$ cat src/rtl/tone_pkg.sv
// Shared types and defaults for the tone clock divider.
// Optional build macro TONE_SYNC_EN (see tone_clk_div) changes nothing in this package.
package tone_pkg;

  localparam int DEF_CNT_W     = 27;
  localparam int DEF_DIV_RESET = 2;

  typedef logic [DEF_CNT_W-1:0] div_t;

  // What a channel does on the coming edge, derived from ch_en and act_div.
  typedef enum logic [1:0] {
    CH_IDLE   = 2'd0,
    CH_SILENT = 2'd1,
    CH_RUN    = 2'd2
  } ch_mode_t;

  function automatic ch_mode_t classify_mode(input logic en, input logic div_zero);
    ch_mode_t m;
    m = CH_IDLE;
    if (en) m = div_zero ? CH_SILENT : CH_RUN;
    return m;
  endfunction

endpackage

$ cat src/rtl/tone_div_ch.sv
// One divider channel: counter, shadow divide register and output toggle.
// With TONE_SYNC_EN defined, sync_in restarts the channel and applies any pending divide.
module tone_div_ch
  import tone_pkg::*;
#(
  parameter int CNT_W     = DEF_CNT_W,
  parameter int DIV_RESET = DEF_DIV_RESET
) (
  input  logic             clk_in,
  input  logic             rst,
`ifdef TONE_SYNC_EN
  input  logic             sync_in,
`endif
  input  logic             ch_en,
  input  logic             div_load,
  input  logic [CNT_W-1:0] div_value,
  output logic             clk_out,
  output logic             tick
);

  localparam logic [CNT_W-1:0] ONE      = {{(CNT_W-1){1'b0}}, 1'b1};
  localparam logic [CNT_W-1:0] ZERO     = '0;
  localparam logic [CNT_W-1:0] DIV_INIT = CNT_W'(DIV_RESET);

  logic [CNT_W-1:0] cnt;
  logic [CNT_W-1:0] act_div;
  logic [CNT_W-1:0] pend_div;
  logic             pend_vld;
  ch_mode_t         mode;
  logic             boundary;

  // The compare against act_div-1 is what keeps cnt from ever wrapping.
  always_comb begin
    mode     = classify_mode(ch_en, act_div == ZERO);
    boundary = (mode == CH_RUN) && (cnt == act_div - ONE);
  end

  always_ff @(posedge clk_in) begin
    if (rst) begin
      cnt      <= ZERO;
      act_div  <= DIV_INIT;
      pend_div <= DIV_INIT;
      pend_vld <= 1'b0;
      clk_out  <= 1'b0;
      tick     <= 1'b0;
    end
`ifdef TONE_SYNC_EN
    else if (sync_in) begin
      cnt     <= ZERO;
      clk_out <= 1'b0;
      tick    <= 1'b0;
      if (div_load) begin
        act_div  <= div_value;
        pend_div <= div_value;
        pend_vld <= 1'b0;
      end else if (pend_vld) begin
        act_div  <= pend_div;
        pend_vld <= 1'b0;
      end
    end
`endif
    else begin
      if (div_load) pend_div <= div_value;
      case (mode)
        CH_RUN: begin
          if (boundary) begin
            cnt     <= ZERO;
            clk_out <= ~clk_out;
            tick    <= 1'b1;
            // A load landing on the boundary beats an older pending value.
            if (div_load) begin
              act_div  <= div_value;
              pend_vld <= 1'b0;
            end else if (pend_vld) begin
              act_div  <= pend_div;
              pend_vld <= 1'b0;
            end
          end else begin
            cnt  <= cnt + ONE;
            tick <= 1'b0;
            if (div_load) pend_vld <= 1'b1;
          end
        end
        default: begin
          // Idle or silent: nothing to protect, so a load takes effect at once.
          cnt     <= ZERO;
          clk_out <= 1'b0;
          tick    <= 1'b0;
          if (div_load) begin
            act_div  <= div_value;
            pend_vld <= 1'b0;
          end
        end
      endcase
    end
  end

endmodule

$ cat src/rtl/tone_clk_div.sv
// N_CH-channel programmable tone clock divider, one channel per sounding voice.
// Define TONE_SYNC_EN to add sync_in, which restarts all channels phase-aligned.
module tone_clk_div
  import tone_pkg::*;
#(
  parameter int N_CH      = 4,
  parameter int CNT_W     = DEF_CNT_W,
  parameter int DIV_RESET = DEF_DIV_RESET
) (
  input  logic                  clk_in,
  input  logic                  rst,
`ifdef TONE_SYNC_EN
  input  logic                  sync_in,
`endif
  input  logic [N_CH-1:0]       ch_en,
  input  logic [N_CH-1:0]       div_load,
  input  logic [N_CH*CNT_W-1:0] div_value,
  output logic [N_CH-1:0]       clk_out,
  output logic [N_CH-1:0]       tick
);

  for (genvar k = 0; k < N_CH; k++) begin : g_ch
    tone_div_ch #(
      .CNT_W     (CNT_W),
      .DIV_RESET (DIV_RESET)
    ) u_ch (
      .clk_in    (clk_in),
      .rst       (rst),
`ifdef TONE_SYNC_EN
      .sync_in   (sync_in),
`endif
      .ch_en     (ch_en[k]),
      .div_load  (div_load[k]),
      .div_value (div_value[k*CNT_W +: CNT_W]),
      .clk_out   (clk_out[k]),
      .tick      (tick[k])
    );
  end

endmodule

$ cat config.mk
export PLATFORM = ihp-sg13g2
export DESIGN_NAME = tone_clk_div
export DESIGN_NICKNAME = d
export VERILOG_FILES = /design/src/rtl/tone_pkg.sv /design/src/rtl/tone_div_ch.sv /design/src/rtl/tone_clk_div.sv
export SDC_FILE = /design/constraint.sdc
export NUM_CORES = 1
export LEC_CHECK = 0
export BUFFER_PORTS_ARGS = -buffer_cell sg13g2_buf_2
export CELL_PAD_IN_SITES_DETAIL_PLACEMENT = 0
export CELL_PAD_IN_SITES_GLOBAL_PLACEMENT = 2
export CORE_UTILIZATION = 41
export DETAILED_ROUTE_END_ITERATION = 8
export PLACE_DENSITY = 0.82
export SYNTH_ARGS = -nofsm -noshare
export SYNTH_HDL_FRONTEND = slang
export SYNTH_SLANG_ARGS = --single-unit
$ cat constraint.sdc
create_clock -name clk_in -period 2.3 [get_ports clk_in]
set_input_delay 0.115 -clock clk_in [delete_from_list [all_inputs] [get_ports clk_in]]
set_output_delay 0.115 -clock clk_in [all_outputs]
set_load 0.01 [all_outputs]
# After elaboration in Yosys (flattened, before gate mapping)

Cells that the tools add are included.
W data, S select, Z words.

Bits in registers: 336
Input bits: 118
Output and inout bits: 8
Logic and storage cells: 136

Add/sub/neg operators: 8
Eq/ne operators: 16
Mux-type cells: 48
Bitwise operators: 8
Reduce and logical (&&, ||, !) cells: 32

Operator list:

| operator                | count |
|---|---|
| $mux W27                | 20 |
| $add A27 B1 Y27 const B | 4 |
| $eq A27 B27 Y1          | 4 |
| $logic_not A27 Y1       | 4 |
| $sub A27 B1 Y27 const B | 4 |
| $mux W1                 | 20 |
| $mux W2                 | 8 |
| $reduce_bool A2 Y1      | 8 |
| $ne A3 B2 Y1 const B    | 4 |
| $reduce_and A3 Y1       | 4 |
| $reduce_or A3 Y1        | 4 |
| $eq A2 B2 Y1 const B    | 4 |
| $ne A2 B1 Y1 const B    | 4 |
| $not A1 Y1              | 8 |
| $reduce_and A2 Y1       | 4 |
| $reduce_or A2 Y1        | 4 |
| $logic_and A1 B1 Y1     | 4 |

# Logic depth before layout (Yosys ltp)

Gate-level depths: netlist (run 1).

Word-level depth: 7
Depth in mapped cells: 15
Gate-level depth less buffers: 8

# Cells and area by module

A second synthesis (run 1) with hierarchy kept.

Cells, all modules: 2618
Area total of the unflattened synthesis: 39929.0 µm²

By module, submodules not included:

| module                          | times used | cells each | area each (µm²) | seq. area each (µm²) |
|---|---|---|---|---|
| tone_div_ch at g_ch[0].u_ch ... | 3          | 644        | 9984.5          | 4115.1 |
| tone_div_ch at g_ch[3].u_ch     | 1          | 686        | 9975.5          | 4115.1 |

# Worst setup path before layout (run 1)

No wires, ideal clock.

Path kind: flip-flop to flip-flop
Start point: reg g_ch[1].u_ch.act_div[0]
End point: reg g_ch[1].u_ch.act_div[10]
Setup time: 122 ps
Arrival time: 1853 ps
Data required time: 2178 ps
Slack: 325 ps
Stages on the path, launching flop included: 14
Buffers on the path: 5
Period minus slack after synthesis: 1975 ps
Cell sequence: dfrbpq_1 > buf_1 > nor4_1 > buf_2 > and4_1 > buf_2 > mux2_1 > or4_1 > mux2_1 > and4_1 > a21oi_1 > buf_4 > buf_4 > mux2_1

Word-level cells in the longest chain between the ends: 7
Elaborated cells on any way between the ends: 12
Those cells by class: add/sub (1); eq/ne (4); mux (3); reduce/logical (4)

RTL lines:

| element                                                 | RTL line          | text |
|---|---|---|
| start, declared                                         | tone_div_ch.sv:26 | `logic [CNT_W-1:0] act_div;` |
| start signal, assigned                                  | tone_div_ch.sv:72 | `act_div <= div_value;` |
| start signal, assigned                                  | tone_div_ch.sv:75 | `act_div <= pend_div;` |
| start signal, assigned                                  | tone_div_ch.sv:90 | `act_div <= div_value;` |
| branches (longest 7 deep; another with $sub A27 B1 Y27) | -                 |  |

Parallel ways; which one is timed is not known.
A chain may end at the register's enable or synchronous reset.

# Final worst setup path (run 1)

Start point: reg g_ch[2].u_ch.act_div[1]
End point: reg g_ch[2].u_ch.act_div[8]

Word-level cells in the longest chain between the ends: 7
Elaborated cells on any way between the ends: 12
Those cells by class: add/sub (1); eq/ne (4); mux (3); reduce/logical (4)

RTL lines:

| element                                                 | RTL line |
|---|---|
| start, declared                                         | tone_div_ch.sv:26 |
| start signal, assigned                                  | tone_div_ch.sv:72 |
| start signal, assigned                                  | tone_div_ch.sv:75 |
| start signal, assigned                                  | tone_div_ch.sv:90 |
| branches (longest 7 deep; another with $sub A27 B1 Y27) | - |

Parallel ways; which one is timed is not known.

==> metrics.md, run 1 <==
| Metric | Value |
|---|---|
| Result of the run | `finished, final reports clean` |
| DP Area | `41590 um2` |
| Number of input and output port buffers inserted | `125` |
| Final weighted congestion in routability-driven placement | `0.4805` |
| DRT antenna net count | `0` |
| Period utilization | `0.9231` |
| Length of routed wiring on Metal2 | `41170 um` |
| Cells after synthesis | `2573` |
| Top FF cell, synth | `sg13g2_dfrbpq_1` |
| Tap cells | `0` |
| Syn. warnings | `1` |
| Maximum Capacitance Violations | `0` |
| Overall track demand over capacity in global routing | `0.08057` |
| Cell-by-cell trace of the critical path | `nor4_2, buf_2, buf_1, nand2_1, or4_1, a22oi_1, nand4_1, nor4_2, a221oi_1, buf_4, buf_2, mux2_1` |
| Critical path start-end classification | `reg -> reg` |
| Worst slack on hold paths | `0.04937 ns` |
| TritonCTS clock tree | `built` |
| Class of the tightest hold or removal check | `in -> reg` |
| Count of pins over their slew limit | `0` |
| Startpoint Class | `register` |
| Worst reg2reg setup slack | `0.18 ns` |
| Share of post-route cells with drive strength above 1 | `0.08315` |
| Routed wire length per instance | `23.50 um` |
| Maximum fanout along the worst path | `8` |
| WL Metal4 | `1386 um` |
| Maximum number of pins on one net before global-route repair | `9` |
| Number of sinks driven by the clock tree | `336` |
| Nature of the critical path endpoint | `register` |
| Total grt overflow | `0` |
| Worst reg2reg path depth | `12` |
| Synth top area cells | `sg13g2_dfrbpq_1 42%, sg13g2_mux2_1 7.5%, sg13g2_nand2_1 5.9%, sg13g2_a21oi_1 5.1%, sg13g2_buf_1 4.4%` |
| DR vias | `17630` |
| Area delta synth->final | `17.88%` |
| Worst-Margin Slew | `0.3882 ns` |
| Total power divided by cell area | `332.4 nW/um2` |
| Total Wirelength | `73210 um` |
| Post-synthesis cell type with the largest combined area | `sg13g2_dfrbpq_1` |
| Number of vias per cell after detailed routing | `5.660` |
| Max stage delay cell, worst path | `sg13g2_dfrbpq_1` |
| Overall power consumption | `15310 uW` |
| WP data arrival | `2.29 ns` |
| Combined area of all synthesized cells | `39080 um2` |
| Worst slack, placed | `0.05027 ns` |
| Placement row count | `81` |
| DRC Markers | `0` |
| End point of the critical path | `g_ch[2].u_ch.act_div[8]` |
| Global routing Metal2 resource utilization | `0.2034` |
| Fraction of synthesized cell area taken by the top area cell type | `0.4212` |
| Most frequent cells in the layout | `336 x sg13g2_dfrbpq_1, 336 x sg13g2_tiehi, 319 x sg13g2_nand2_1, 218 x sg13g2_a21oi_1, 187 x sg13g2_nor2_1` |
| Core Region | `94350 um2` |
| Worst-case vdd ir drop | `0.007736 V` |
| Antenna Cells | `0` |
| Initial Utilization | `0.4142` |
| Unique cell type count in the Yosys netlist | `34` |
| Final Hold Viols | `0` |
| Violation count after the first detailed-routing iteration | `759` |
| Synthesized flop and latch total | `336` |
| Maximum operating frequency | `471.0 MHz` |
| Metal3 Routed Length | `30650 um` |
| Clock root buffer | `sg13g2_buf_16` |
| Metal3 usage in global routing | `0.1259` |
| Start point of the critical path | `g_ch[2].u_ch.act_div[1]` |
| Max-fanout violation count | `0` |
| Global-route Metal4 utilization | `0` |
| Die outline area | `118200 um2` |
| Clock period minus final worst setup slack | `2.123 ns` |
| Leakage dissipation | `3.250 uW` |
| Capture point of the worst reg-to-reg path | `g_ch[2].u_ch.act_div[8]` |
| Total number of H-tree levels | `3` |
| Clock latency on the worst-skew pair | `0.28 ns` |
| Design area | `46070 um2` |
| Max clock buf depth | `3` |
| Worst relative slew slack | `0.8452` |
| Antenna violations before repair | `0` |
| Final critical-path setup slack | `0.1769 ns` |
| Cts bufs inserted | `51` |
| Worst clock skew on the final layout | `0.006571 ns` |
| Detailed Place HPWL | `57050 um` |
| Critical path required time | `2.47 ns` |
| Number of detailed-routing iterations run before antenna repair | `4` |
| Number of global-route vias before repair | `18390` |
| Die width | `343.8 um` |
| Largest incremental delay on the critical path | `0.22 ns` |
| Mean instance size in the synthesized netlist | `15.19 um2` |
| Number of ports placed on the die boundary | `126` |
| Total setup violations reported at the end of the flow | `0` |
| Clock slew at the register clock pins of the worst setup and hold paths | `0.03 ns` |
| Net count of the finished layout | `3229` |
| Peak-usage layer in the global routing report | `Metal2` |
| Critical R2R Launch | `g_ch[2].u_ch.act_div[1]` |
| Sequential-to-total area share from yosys stat | `0.4212` |
| Wire length of the first global-routing pass | `117000 um` |
| Die Y | `343.8 um` |
==> layer usage <==
| layer | part of all wire | vias to the layer above |
|---|---|---|
| Metal5 | 0 | - |
| Metal4 | 0.019 | 0 |
| Metal3 | 0.42 | 229 |
| Metal2 | 0.56 | 7833 |
| Metal1 | - | 9568 |
==> worst min path at each step <==
stage | startpoint | to | cells after the start
6_report | div_value[80] | g_ch[2].u_ch.pend_div[26] | 3
5_1_grt | div_value[55] | g_ch[2].u_ch.pend_div[1] | 3
4_1_cts | div_value[4] | g_ch[0].u_ch.pend_div[4] | 3
3_5_place_dp | g_ch[3].u_ch.pend_div[26] | g_ch[3].u_ch.pend_div[26] | 2
3_3_place_gp | g_ch[3].u_ch.pend_div[26] | g_ch[3].u_ch.pend_div[26] | 2
2_1_floorplan | div_value[4] | g_ch[0].u_ch.pend_div[4] | 2
==> layout make-up <==
type | instances | area, um2
sequential | 336 | 16460
fill | 5557 | 48280
inverter | 53 | 288.5
timing repair buffer | 466 | 4774
multi-input combinational | 1867 | 19520
clock buffer | 57 | 2586
tie | 336 | 2439
==> what timing repair did <==
| action | CTS | global route |
|---|---|---|
| endpoints found under the setup margin | 0 | 180 |
| resized for setup | 0 | 16 |
| setup buffers | 0 | 16 |
| hold buffers | 104 | 0 |
| endpoints found under the hold margin | 102 | 0 |
==> cells in the mapped netlist (12+ instances only) <==
| library cell | instances |
|---|---|
| sg13g2_a21o_1 | 17 |
| sg13g2_a21oi_1 | 218 |
| sg13g2_a221oi_1 | 15 |
| sg13g2_a22oi_1 | 12 |
| sg13g2_and2_1 | 60 |
| sg13g2_and3_1 | 20 |
| sg13g2_and4_1 | 29 |
| sg13g2_buf_1 | 238 |
| sg13g2_buf_2 | 38 |
| sg13g2_buf_4 | 27 |
| sg13g2_dfrbpq_1 | 336 |
| sg13g2_inv_1 | 53 |
| sg13g2_mux2_1 | 161 |
| sg13g2_nand2_1 | 320 |
| sg13g2_nand2b_1 | 90 |
| sg13g2_nand3_1 | 80 |
| sg13g2_nand3b_1 | 17 |
| sg13g2_nand4_1 | 47 |
| sg13g2_nor2_1 | 187 |
| sg13g2_nor2b_1 | 123 |
| sg13g2_nor3_1 | 56 |
| sg13g2_nor4_1 | 52 |
| sg13g2_nor4_2 | 13 |
| sg13g2_o21ai_1 | 113 |
| sg13g2_or2_1 | 14 |
| sg13g2_or3_1 | 13 |
| sg13g2_or4_1 | 12 |
| sg13g2_xnor2_1 | 112 |
| sg13g2_xor2_1 | 83 |
==> power breakdown <==
part           total, uW  internal, uW  switching [uW]
registers           8320          8180             133
logic               1570           762             807
clock network       5430          3600            1830
total              15300         12500            2770
==> critical path: cells and delay by family (launching register included) <==
family,cells,cell delay (ns)
DFF,1,0.22
and+or+nand+nor,5,0.86
buffers and inverters,4,0.55
AOI/OAI and AO/OA,2,0.21
muxes,1,0.16
==> registers in the layout, summed over array words and instances (netlist names) <==
register            count
g_ch.u_ch.act_div     108
g_ch.u_ch.clk_out       4
g_ch.u_ch.cnt         108
g_ch.u_ch.pend_div    108
g_ch.u_ch.pend_vld      4
g_ch.u_ch.tick          4
==> per-stage QoR <==
stage / util / setup TNS, ns / instances
3_5_place_dp: 0.4408 / 0 / 2938
3_3_place_gp: 0.4408 / 0 / 2938
6_report: 0.4883 / 0 / 3115
5_1_grt: 0.4883 / -0.04167 / 3115
2_1_floorplan: - / 0 / 2908
4_1_cts: 0.4862 / 0 / 3099
==> logic make-up (layout without fill, tap and decap cells) <==
family          Yosys count  in the layout  synth area share
flops                   336            336            0.4212
xor+xnor                195            195           0.07242
other cells               1            336         0.0001857
buf+inv                 369            576           0.08050
simple gates           1136           1136            0.2597
mux                     161            161           0.07474
compound gates          375            375           0.09126
(Power assumes the default switching activity.)
==> inputs of run 2 (changes only) <==
--- a/config.mk
+++ b/config.mk
@@ -10,7 +10,8 @@
 export CELL_PAD_IN_SITES_GLOBAL_PLACEMENT = 2
 export CORE_UTILIZATION = 41
 export DETAILED_ROUTE_END_ITERATION = 8
-export PLACE_DENSITY = 0.82
+export GPL_TIMING_DRIVEN = 0
+export PLACE_DENSITY = 0.88
 export SYNTH_ARGS = -nofsm -noshare
 export SYNTH_HDL_FRONTEND = slang
 export SYNTH_SLANG_ARGS = --single-unit
==> run 2 against run 1 <==
Against the previous run:
- critical path depth grew 6
- non-clock buffer count grew 294
- core utilization grew 4.0 points
- largest cell class unchanged
- die area is the same
- register-to-register slack lost 0.12 ns
==> metrics.md, run 2 (synthesis results as in run 1) <==
| Metric | Value |
|---|---|
| Result of the run | `finished, final reports clean` |
| Class of the tightest hold or removal check | `in -> reg` |
| Combinational Power Share | `0.129` |
| DRC Markers | `0` |
| Die outline area | `118200 um2` |
| Final core area utilization | `0.5287` |
| Final weighted congestion in routability-driven placement | `0.4909` |
| Registers with the highest flip-flop counts | `g_ch.u_ch.act_div (108), g_ch.u_ch.cnt (108), g_ch.u_ch.pend_div (108)` |
| Die Y | `343.8 um` |
| Detailed Place HPWL | `70110 um` |
| Startpoint Class | `register` |
| Net count of the finished layout | `3523` |
| Number of detailed-routing iterations run before antenna repair | `5` |
| Worst slack, placed | `-0.7493 ns` |
| Max-fanout violation count | `0` |
| Maximum operating frequency | `445.5 MHz` |
| Cts bufs inserted | `51` |
| Share of post-route cells with drive strength above 1 | `0.1091` |
| WP data arrival | `2.41 ns` |
| Total Wirelength | `89040 um` |
| Period utilization | `0.9758` |
| Tap cells | `0` |
| Metal3 Routed Length | `39020 um` |
| Maximum number of pins on one net before global-route repair | `9` |
| Worst relative slew slack | `0.8346` |
| Leading cell type in the layout, fill and taps excluded | `sg13g2_buf_1` |
| Number of vias per cell after detailed routing | `5.667` |
| Length of routed wiring on Metal2 | `47300 um` |
| Final Hold Viols | `0` |
| Antenna violations before repair | `0` |
| Area delta synth->final | `27.64%` |
| Internal portion of total power | `12800 uW` |
| Proportion of power drawn by flip-flops and latches | `0.524` |
| Power spent charging and discharging nets | `2959 uW` |
| Cell-by-cell trace of the critical path | `buf_8, nor4_2, buf_4, buf_16, buf_1, nand2_1, or4_1, a22oi_1, nand4_1, buf_2, buf_1, nor4_2, a221oi_1, buf_8, buf_16, buf_16, buf_16, mux2_1` |
| TritonCTS clock tree | `built` |
| Clock power frac | `0.347` |
| Worst path buffer plus inverter count | `10` |
| Total setup violations reported at the end of the flow | `0` |
| Critical path start-end classification | `reg -> reg` |
| Worst-Margin Slew | `0.4147 ns` |
| Nature of the critical path endpoint | `register` |
| Total grt overflow | `0` |
| Count of pins over their slew limit | `0` |
| Worst clock skew on the final layout | `0.009136 ns` |
| Number of input and output port buffers inserted | `120` |
| Overall track demand over capacity in global routing | `0.09655` |
| Total power divided by cell area | `316.0 nW/um2` |
| Leakage dissipation | `3.069 uW` |
| WL Metal4 | `2701 um` |
| Clock slew at the register clock pins of the worst setup and hold paths | `0.03 ns` |
| Max stage delay cell, worst path | `sg13g2_or4_1` |
| Sw frac | `0.1877` |
| DRT antenna net count | `0` |
| Total number of H-tree levels | `3` |
| Initial Utilization | `0.4142` |
| Unrepaired setup endpoints after global routing | `yes` |
| Maximum Capacitance Violations | `0` |
| Number of global-route vias before repair | `19470` |
| Max clock buf depth | `3` |
| Worst-case vdd ir drop | `0.03524 V` |
| Maximum fanout along the worst path | `8` |
| Largest incremental delay on the critical path | `0.22 ns` |
| Number of ports placed on the die boundary | `126` |
| Most frequent cells in the layout | `396 x sg13g2_buf_1, 336 x sg13g2_tiehi, 328 x sg13g2_dfrbpq_1, 316 x sg13g2_nand2_1, 217 x sg13g2_a21oi_1` |
| Top delay family on crit path | `buffers and inverters` |
| Critical path required time | `2.46 ns` |
| Number of sinks driven by the clock tree | `336` |
| Clock root buffer | `sg13g2_buf_16` |
| Worst path most repeated cell | `sg13g2_buf_16` |
| Antenna Cells | `0` |
| Clock period minus final worst setup slack | `2.244 ns` |
| Wire length of the first global-routing pass | `134900 um` |
| Routed wire length per instance | `26.12 um` |
| Die width | `343.8 um` |
| Clock latency on the worst-skew pair | `0.29 ns` |
| Violation count after the first detailed-routing iteration | `965` |
| Final critical-path setup slack | `0.05557 ns` |
| Core Region | `94350 um2` |
| Placement row count | `81` |
| Final-layout setup total negative slack | `0 ns` |
| DR vias | `19320` |
[run 2: worst paths after layout]
| check | startpoint | to | slack (ns) | depth (start not counted) |
|---|---|---|---|---|
| setup / recovery | g_ch[2].u_ch.act_div[1] | g_ch[2].u_ch.act_div[10] | 0.06 | 18 |
| hold / removal | div_value[55] | g_ch[2].u_ch.pend_div[1] | 0.05 | 3 |
| setup reg to reg | g_ch[2].u_ch.act_div[1] | g_ch[2].u_ch.act_div[10] | 0.06 | 18 |
| hold reg to reg | g_ch[1].u_ch.pend_div[26] | g_ch[1].u_ch.pend_div[26] | 0.30 | 2 |
[run 2: metrics by stage]
stage | cell area (um2) | hold WS, ns | std cells | power (uW)
after floorplan | 41520 | 0.2208 | 2908 | 9475
after global placement | 42600 | 0.2866 | 3028 | 9882
after detailed placement | 43540 | 0.2945 | 3157 | 9991
after global routing | 49890 | 0.007552 | 3409 | 16230
final | 49890 | 0.04563 | 3409 | 15770
after CTS | 48600 | 0.0003741 | 3369 | 15650
[run 2: timing repair]
| action | CTS | global route |
|---|---|---|
| resized for setup | 94 | 108 |
| setup buffers | 57 | 58 |
| setup endpoints to repair | 216 | 166 |
| pin swaps | 26 | 41 |
| endpoints found under the hold margin | 106 | 0 |
| hold buffers | 106 | 0 |
[run 2: final cells by class]
class	count	area, um2
clock buffers	57	2586
inverters	53	288.5
repair buffers	455	5429
plain buffers	305	2934
fillers	5393	44460
tie cells	336	2439
flip-flops and latches	336	16470
multi-input cells	1867	19740
[run 2: layer usage]
metal	vias to the layer above	track usage	share of wire
Metal3	402	0.1549	0.44
Metal5	-	0	0.00020
Metal1	10180	-	-
Metal2	8728	0.2364	0.53
Metal4	7	0.002359	0.030
[run 2: power groups by stage]
stage / combinational [uW] / sequential [uW] / clock, uW
after floorplan: 1180 / 8290 / 0
after global placement: 1570 / 8310 / 0
after detailed placement: 1670 / 8320 / 0
after CTS: 1860 / 8260 / 5530
after global routing: 2220 / 8280 / 5730
final: 2030 / 8270 / 5470
[run 2: tightest hold or removal path: cells and delay by family]
family	cells	cell delay [ns]
AND/OR/NAND/NOR	2	0.10
buffers and inverters	1	0.06
==> inputs of run 3 (changes only) <==
--- a/config.mk
+++ b/config.mk
@@ -11,6 +11,7 @@
 export CORE_UTILIZATION = 41
 export DETAILED_ROUTE_END_ITERATION = 8
 export GPL_TIMING_DRIVEN = 0
+export MAX_ROUTING_LAYER = Metal4
 export PLACE_DENSITY = 0.88
 export SYNTH_ARGS = -nofsm -noshare
 export SYNTH_HDL_FRONTEND = slang
==> run 3 against run 2 <==
Against the previous run:
- die area is the same
- maximum frequency is essentially flat
- clock skew grew 0.0012 ns
- routed wire length is essentially flat
- global-route usage grew 3.7 points
==> metrics.md, run 3 (synthesis results as in run 1) <==
| Metric | Value |
|---|---|
| Result of the run | `finished, final reports clean` |
| Detailed Place HPWL | `70110 um` |
| Antenna Cells | `0` |
| Length of routed wiring on Metal2 | `47860 um` |
| Clock root buffer | `sg13g2_buf_16` |
| Top delay family on crit path | `buffers and inverters` |
| Share of post-route cells with drive strength above 1 | `0.1097` |
| Leading cell type in the layout, fill and taps excluded | `sg13g2_buf_1` |
| Routed wire length per instance | `26.14 um` |
| Number of sinks driven by the clock tree | `336` |
| Largest incremental delay on the critical path | `0.22 ns` |
| WP data arrival | `2.41 ns` |
| Worst-case vdd ir drop | `0.03530 V` |
| Cts bufs inserted | `51` |
| Maximum number of pins on one net before global-route repair | `9` |
| Die width | `343.8 um` |
| Count of pins over their slew limit | `0` |
| Placement row count | `81` |
| WL Metal4 | `2344 um` |
| Clock power frac | `0.347` |
| Total Wirelength | `89110 um` |
| Number of global-route vias before repair | `19640` |
| Most frequent cells in the layout | `394 x sg13g2_buf_1, 336 x sg13g2_tiehi, 328 x sg13g2_dfrbpq_1, 316 x sg13g2_nand2_1, 217 x sg13g2_a21oi_1` |
| Power spent charging and discharging nets | `2957 uW` |
| Worst path most repeated cell | `sg13g2_buf_16` |
| Number of detailed-routing iterations run before antenna repair | `5` |
| Worst reg2reg path depth | `18` |
| Final Hold Viols | `0` |
| Worst-Margin Slew | `0.4194 ns` |
| Wire length of the first global-routing pass | `135100 um` |
| Maximum Capacitance Violations | `0` |
| Net count of the finished layout | `3523` |
| Worst path buffer plus inverter count | `10` |
| DRC Markers | `0` |
| Antenna violations before repair | `0` |
| Overall power consumption | `15760 uW` |
| Worst clock skew on the final layout | `0.01038 ns` |
| Unrepaired setup endpoints after global routing | `yes` |
| DR vias | `19180` |
| Maximum operating frequency | `445.1 MHz` |
| Max-fanout violation count | `0` |
| Number of ports placed on the die boundary | `126` |
| Maximum fanout along the worst path | `8` |
| Final-layout setup total negative slack | `0 ns` |
| Proportion of power drawn by flip-flops and latches | `0.524` |
| Combinational Power Share | `0.129` |
| DRT antenna net count | `0` |
| Die outline area | `118200 um2` |
| Registers with the highest flip-flop counts | `g_ch.u_ch.act_div (108), g_ch.u_ch.cnt (108), g_ch.u_ch.pend_div (108)` |
| Design area | `49890 um2` |
| DP Area | `43540 um2` |
| Startpoint Class | `register` |
| Violation count after the first detailed-routing iteration | `970` |
| Leakage dissipation | `3.067 uW` |
| WP depth | `18` |
| Worst relative slew slack | `0.8327` |
| Class of the tightest hold or removal check | `in -> reg` |
| Area delta synth->final | `27.65%` |
| Sw frac | `0.1876` |
| Initial Utilization | `0.4142` |
| Internal portion of total power | `12800 uW` |
| Max stage delay cell, worst path | `sg13g2_or4_1` |
| Clock latency on the worst-skew pair | `0.29 ns` |
| Total setup violations reported at the end of the flow | `0` |
| Cell-by-cell trace of the critical path | `buf_8, nor4_2, buf_4, buf_16, buf_1, nand2_1, or4_1, a22oi_1, nand4_1, buf_2, buf_1, nor4_2, a221oi_1, buf_8, buf_16, buf_16, buf_16, mux2_1` |
| Overall track demand over capacity in global routing | `0.1331` |
| TritonCTS clock tree | `built` |
| Clock period minus final worst setup slack | `2.247 ns` |
| Core Region | `94350 um2` |
| Total power divided by cell area | `316.0 nW/um2` |
| Nature of the critical path endpoint | `register` |
| Period utilization | `0.9768` |
| Clock slew at the register clock pins of the worst setup and hold paths | `0.03 ns` |
| Final weighted congestion in routability-driven placement | `0.6081` |
| Critical path required time | `2.46 ns` |
| Number of input and output port buffers inserted | `120` |
| Total number of H-tree levels | `3` |
| Cell depth of the worst hold path | `3` |
| Critical path start-end classification | `reg -> reg` |
| Tap cells | `0` |
| Max clock buf depth | `3` |
| Total grt overflow | `0` |
| Metal3 Routed Length | `38910 um` |
| Die Y | `343.8 um` |
| Number of vias per cell after detailed routing | `5.627` |
| Final core area utilization | `0.5288` |
-- run 3: changes by cell type in the layout (fill, tap and decap cells not counted) --
cell          previous run  this run
sg13g2_buf_1           396       394
sg13g2_buf_2           172       174
-- run 3: path summary, 6_finish.rpt --
path                              from                   endpoint  slack [ns]
min                      div_value[55]   g_ch[2].u_ch.pend_div[1]        0.05
min reg2reg  g_ch[1].u_ch.pend_div[26]  g_ch[1].u_ch.pend_div[26]        0.30
max reg2reg    g_ch[2].u_ch.act_div[1]   g_ch[2].u_ch.act_div[15]        0.05
max            g_ch[2].u_ch.act_div[1]   g_ch[2].u_ch.act_div[15]        0.05
-- run 3: worst reg2reg max path, stage delays in order (launching register included) --
cell and delay (ns):
sg13g2_dfrbpq_1 0.18, sg13g2_buf_8 0.08, sg13g2_nor4_2 0.14, sg13g2_buf_4 0.14
sg13g2_buf_16 0.08, sg13g2_buf_1 0.12, sg13g2_nand2_1 0.07, sg13g2_or4_1 0.22
sg13g2_a22oi_1 0.10, sg13g2_nand4_1 0.13, sg13g2_buf_2 0.11, sg13g2_buf_1 0.07
sg13g2_nor4_2 0.14, sg13g2_a221oi_1 0.08, sg13g2_buf_8 0.11, sg13g2_buf_16 0.08
sg13g2_buf_16 0.07, sg13g2_buf_16 0.08, sg13g2_mux2_1 0.12
-- run 3: layout make-up --
cell class | instances | area [um2]
tie cells | 336 | 2439
repair buffers | 455 | 5432
inverters | 53 | 288.5
clock buffers | 57 | 2586
flip-flops and latches | 336 | 16470
fillers | 5400 | 44460
plain buffers | 305 | 2934
multi-input cells | 1867 | 19740
-- run 3: metrics by stage --
| stage | instances | hold WS, ns | setup WS [ns] |
|---|---|---|---|
| after floorplan | 2908 | 0.2208 | 0.3249 |
| after CTS | 3369 | 0.0003741 | -0.004948 |
| after global routing | 3409 | 0.007593 | -0.09623 |
| after detailed placement | 3157 | 0.2945 | -0.7493 |
| final | 3409 | 0.04662 | 0.05340 |
| after global placement | 3028 | 0.2866 | 0.07392 |
-- run 3: metal layers --
layer | GRT usage | vias up | part of all wire
Metal1 | - | 10180 | -
Metal2 | 0.2369 | 8637 | 0.54
Metal3 | 0.1548 | 362 | 0.44
Metal4 | 0.002002 | 0 | 0.026
Metal5 | - | - | 0
-- run 3: what timing repair did --
item                                    4_1_cts  5_1_grt
hold buffers                                106        0
gates resized for setup                      94      109
endpoints found under the hold margin       106        0
endpoints found under the setup margin      216      166
pin swaps                                    26       41
setup buffers                                57       58
-- run 3: power by group through the flow --
| stage | logic [uW] | registers (uW) | clock network [uW] |
|---|---|---|---|
| after floorplan | 1180 | 8290 | 0 |
| after global placement | 1570 | 8310 | 0 |
| after detailed placement | 1670 | 8320 | 0 |
| after CTS | 1860 | 8260 | 5530 |
| after global routing | 2220 | 8280 | 5730 |
| final | 2030 | 8270 | 5470 |
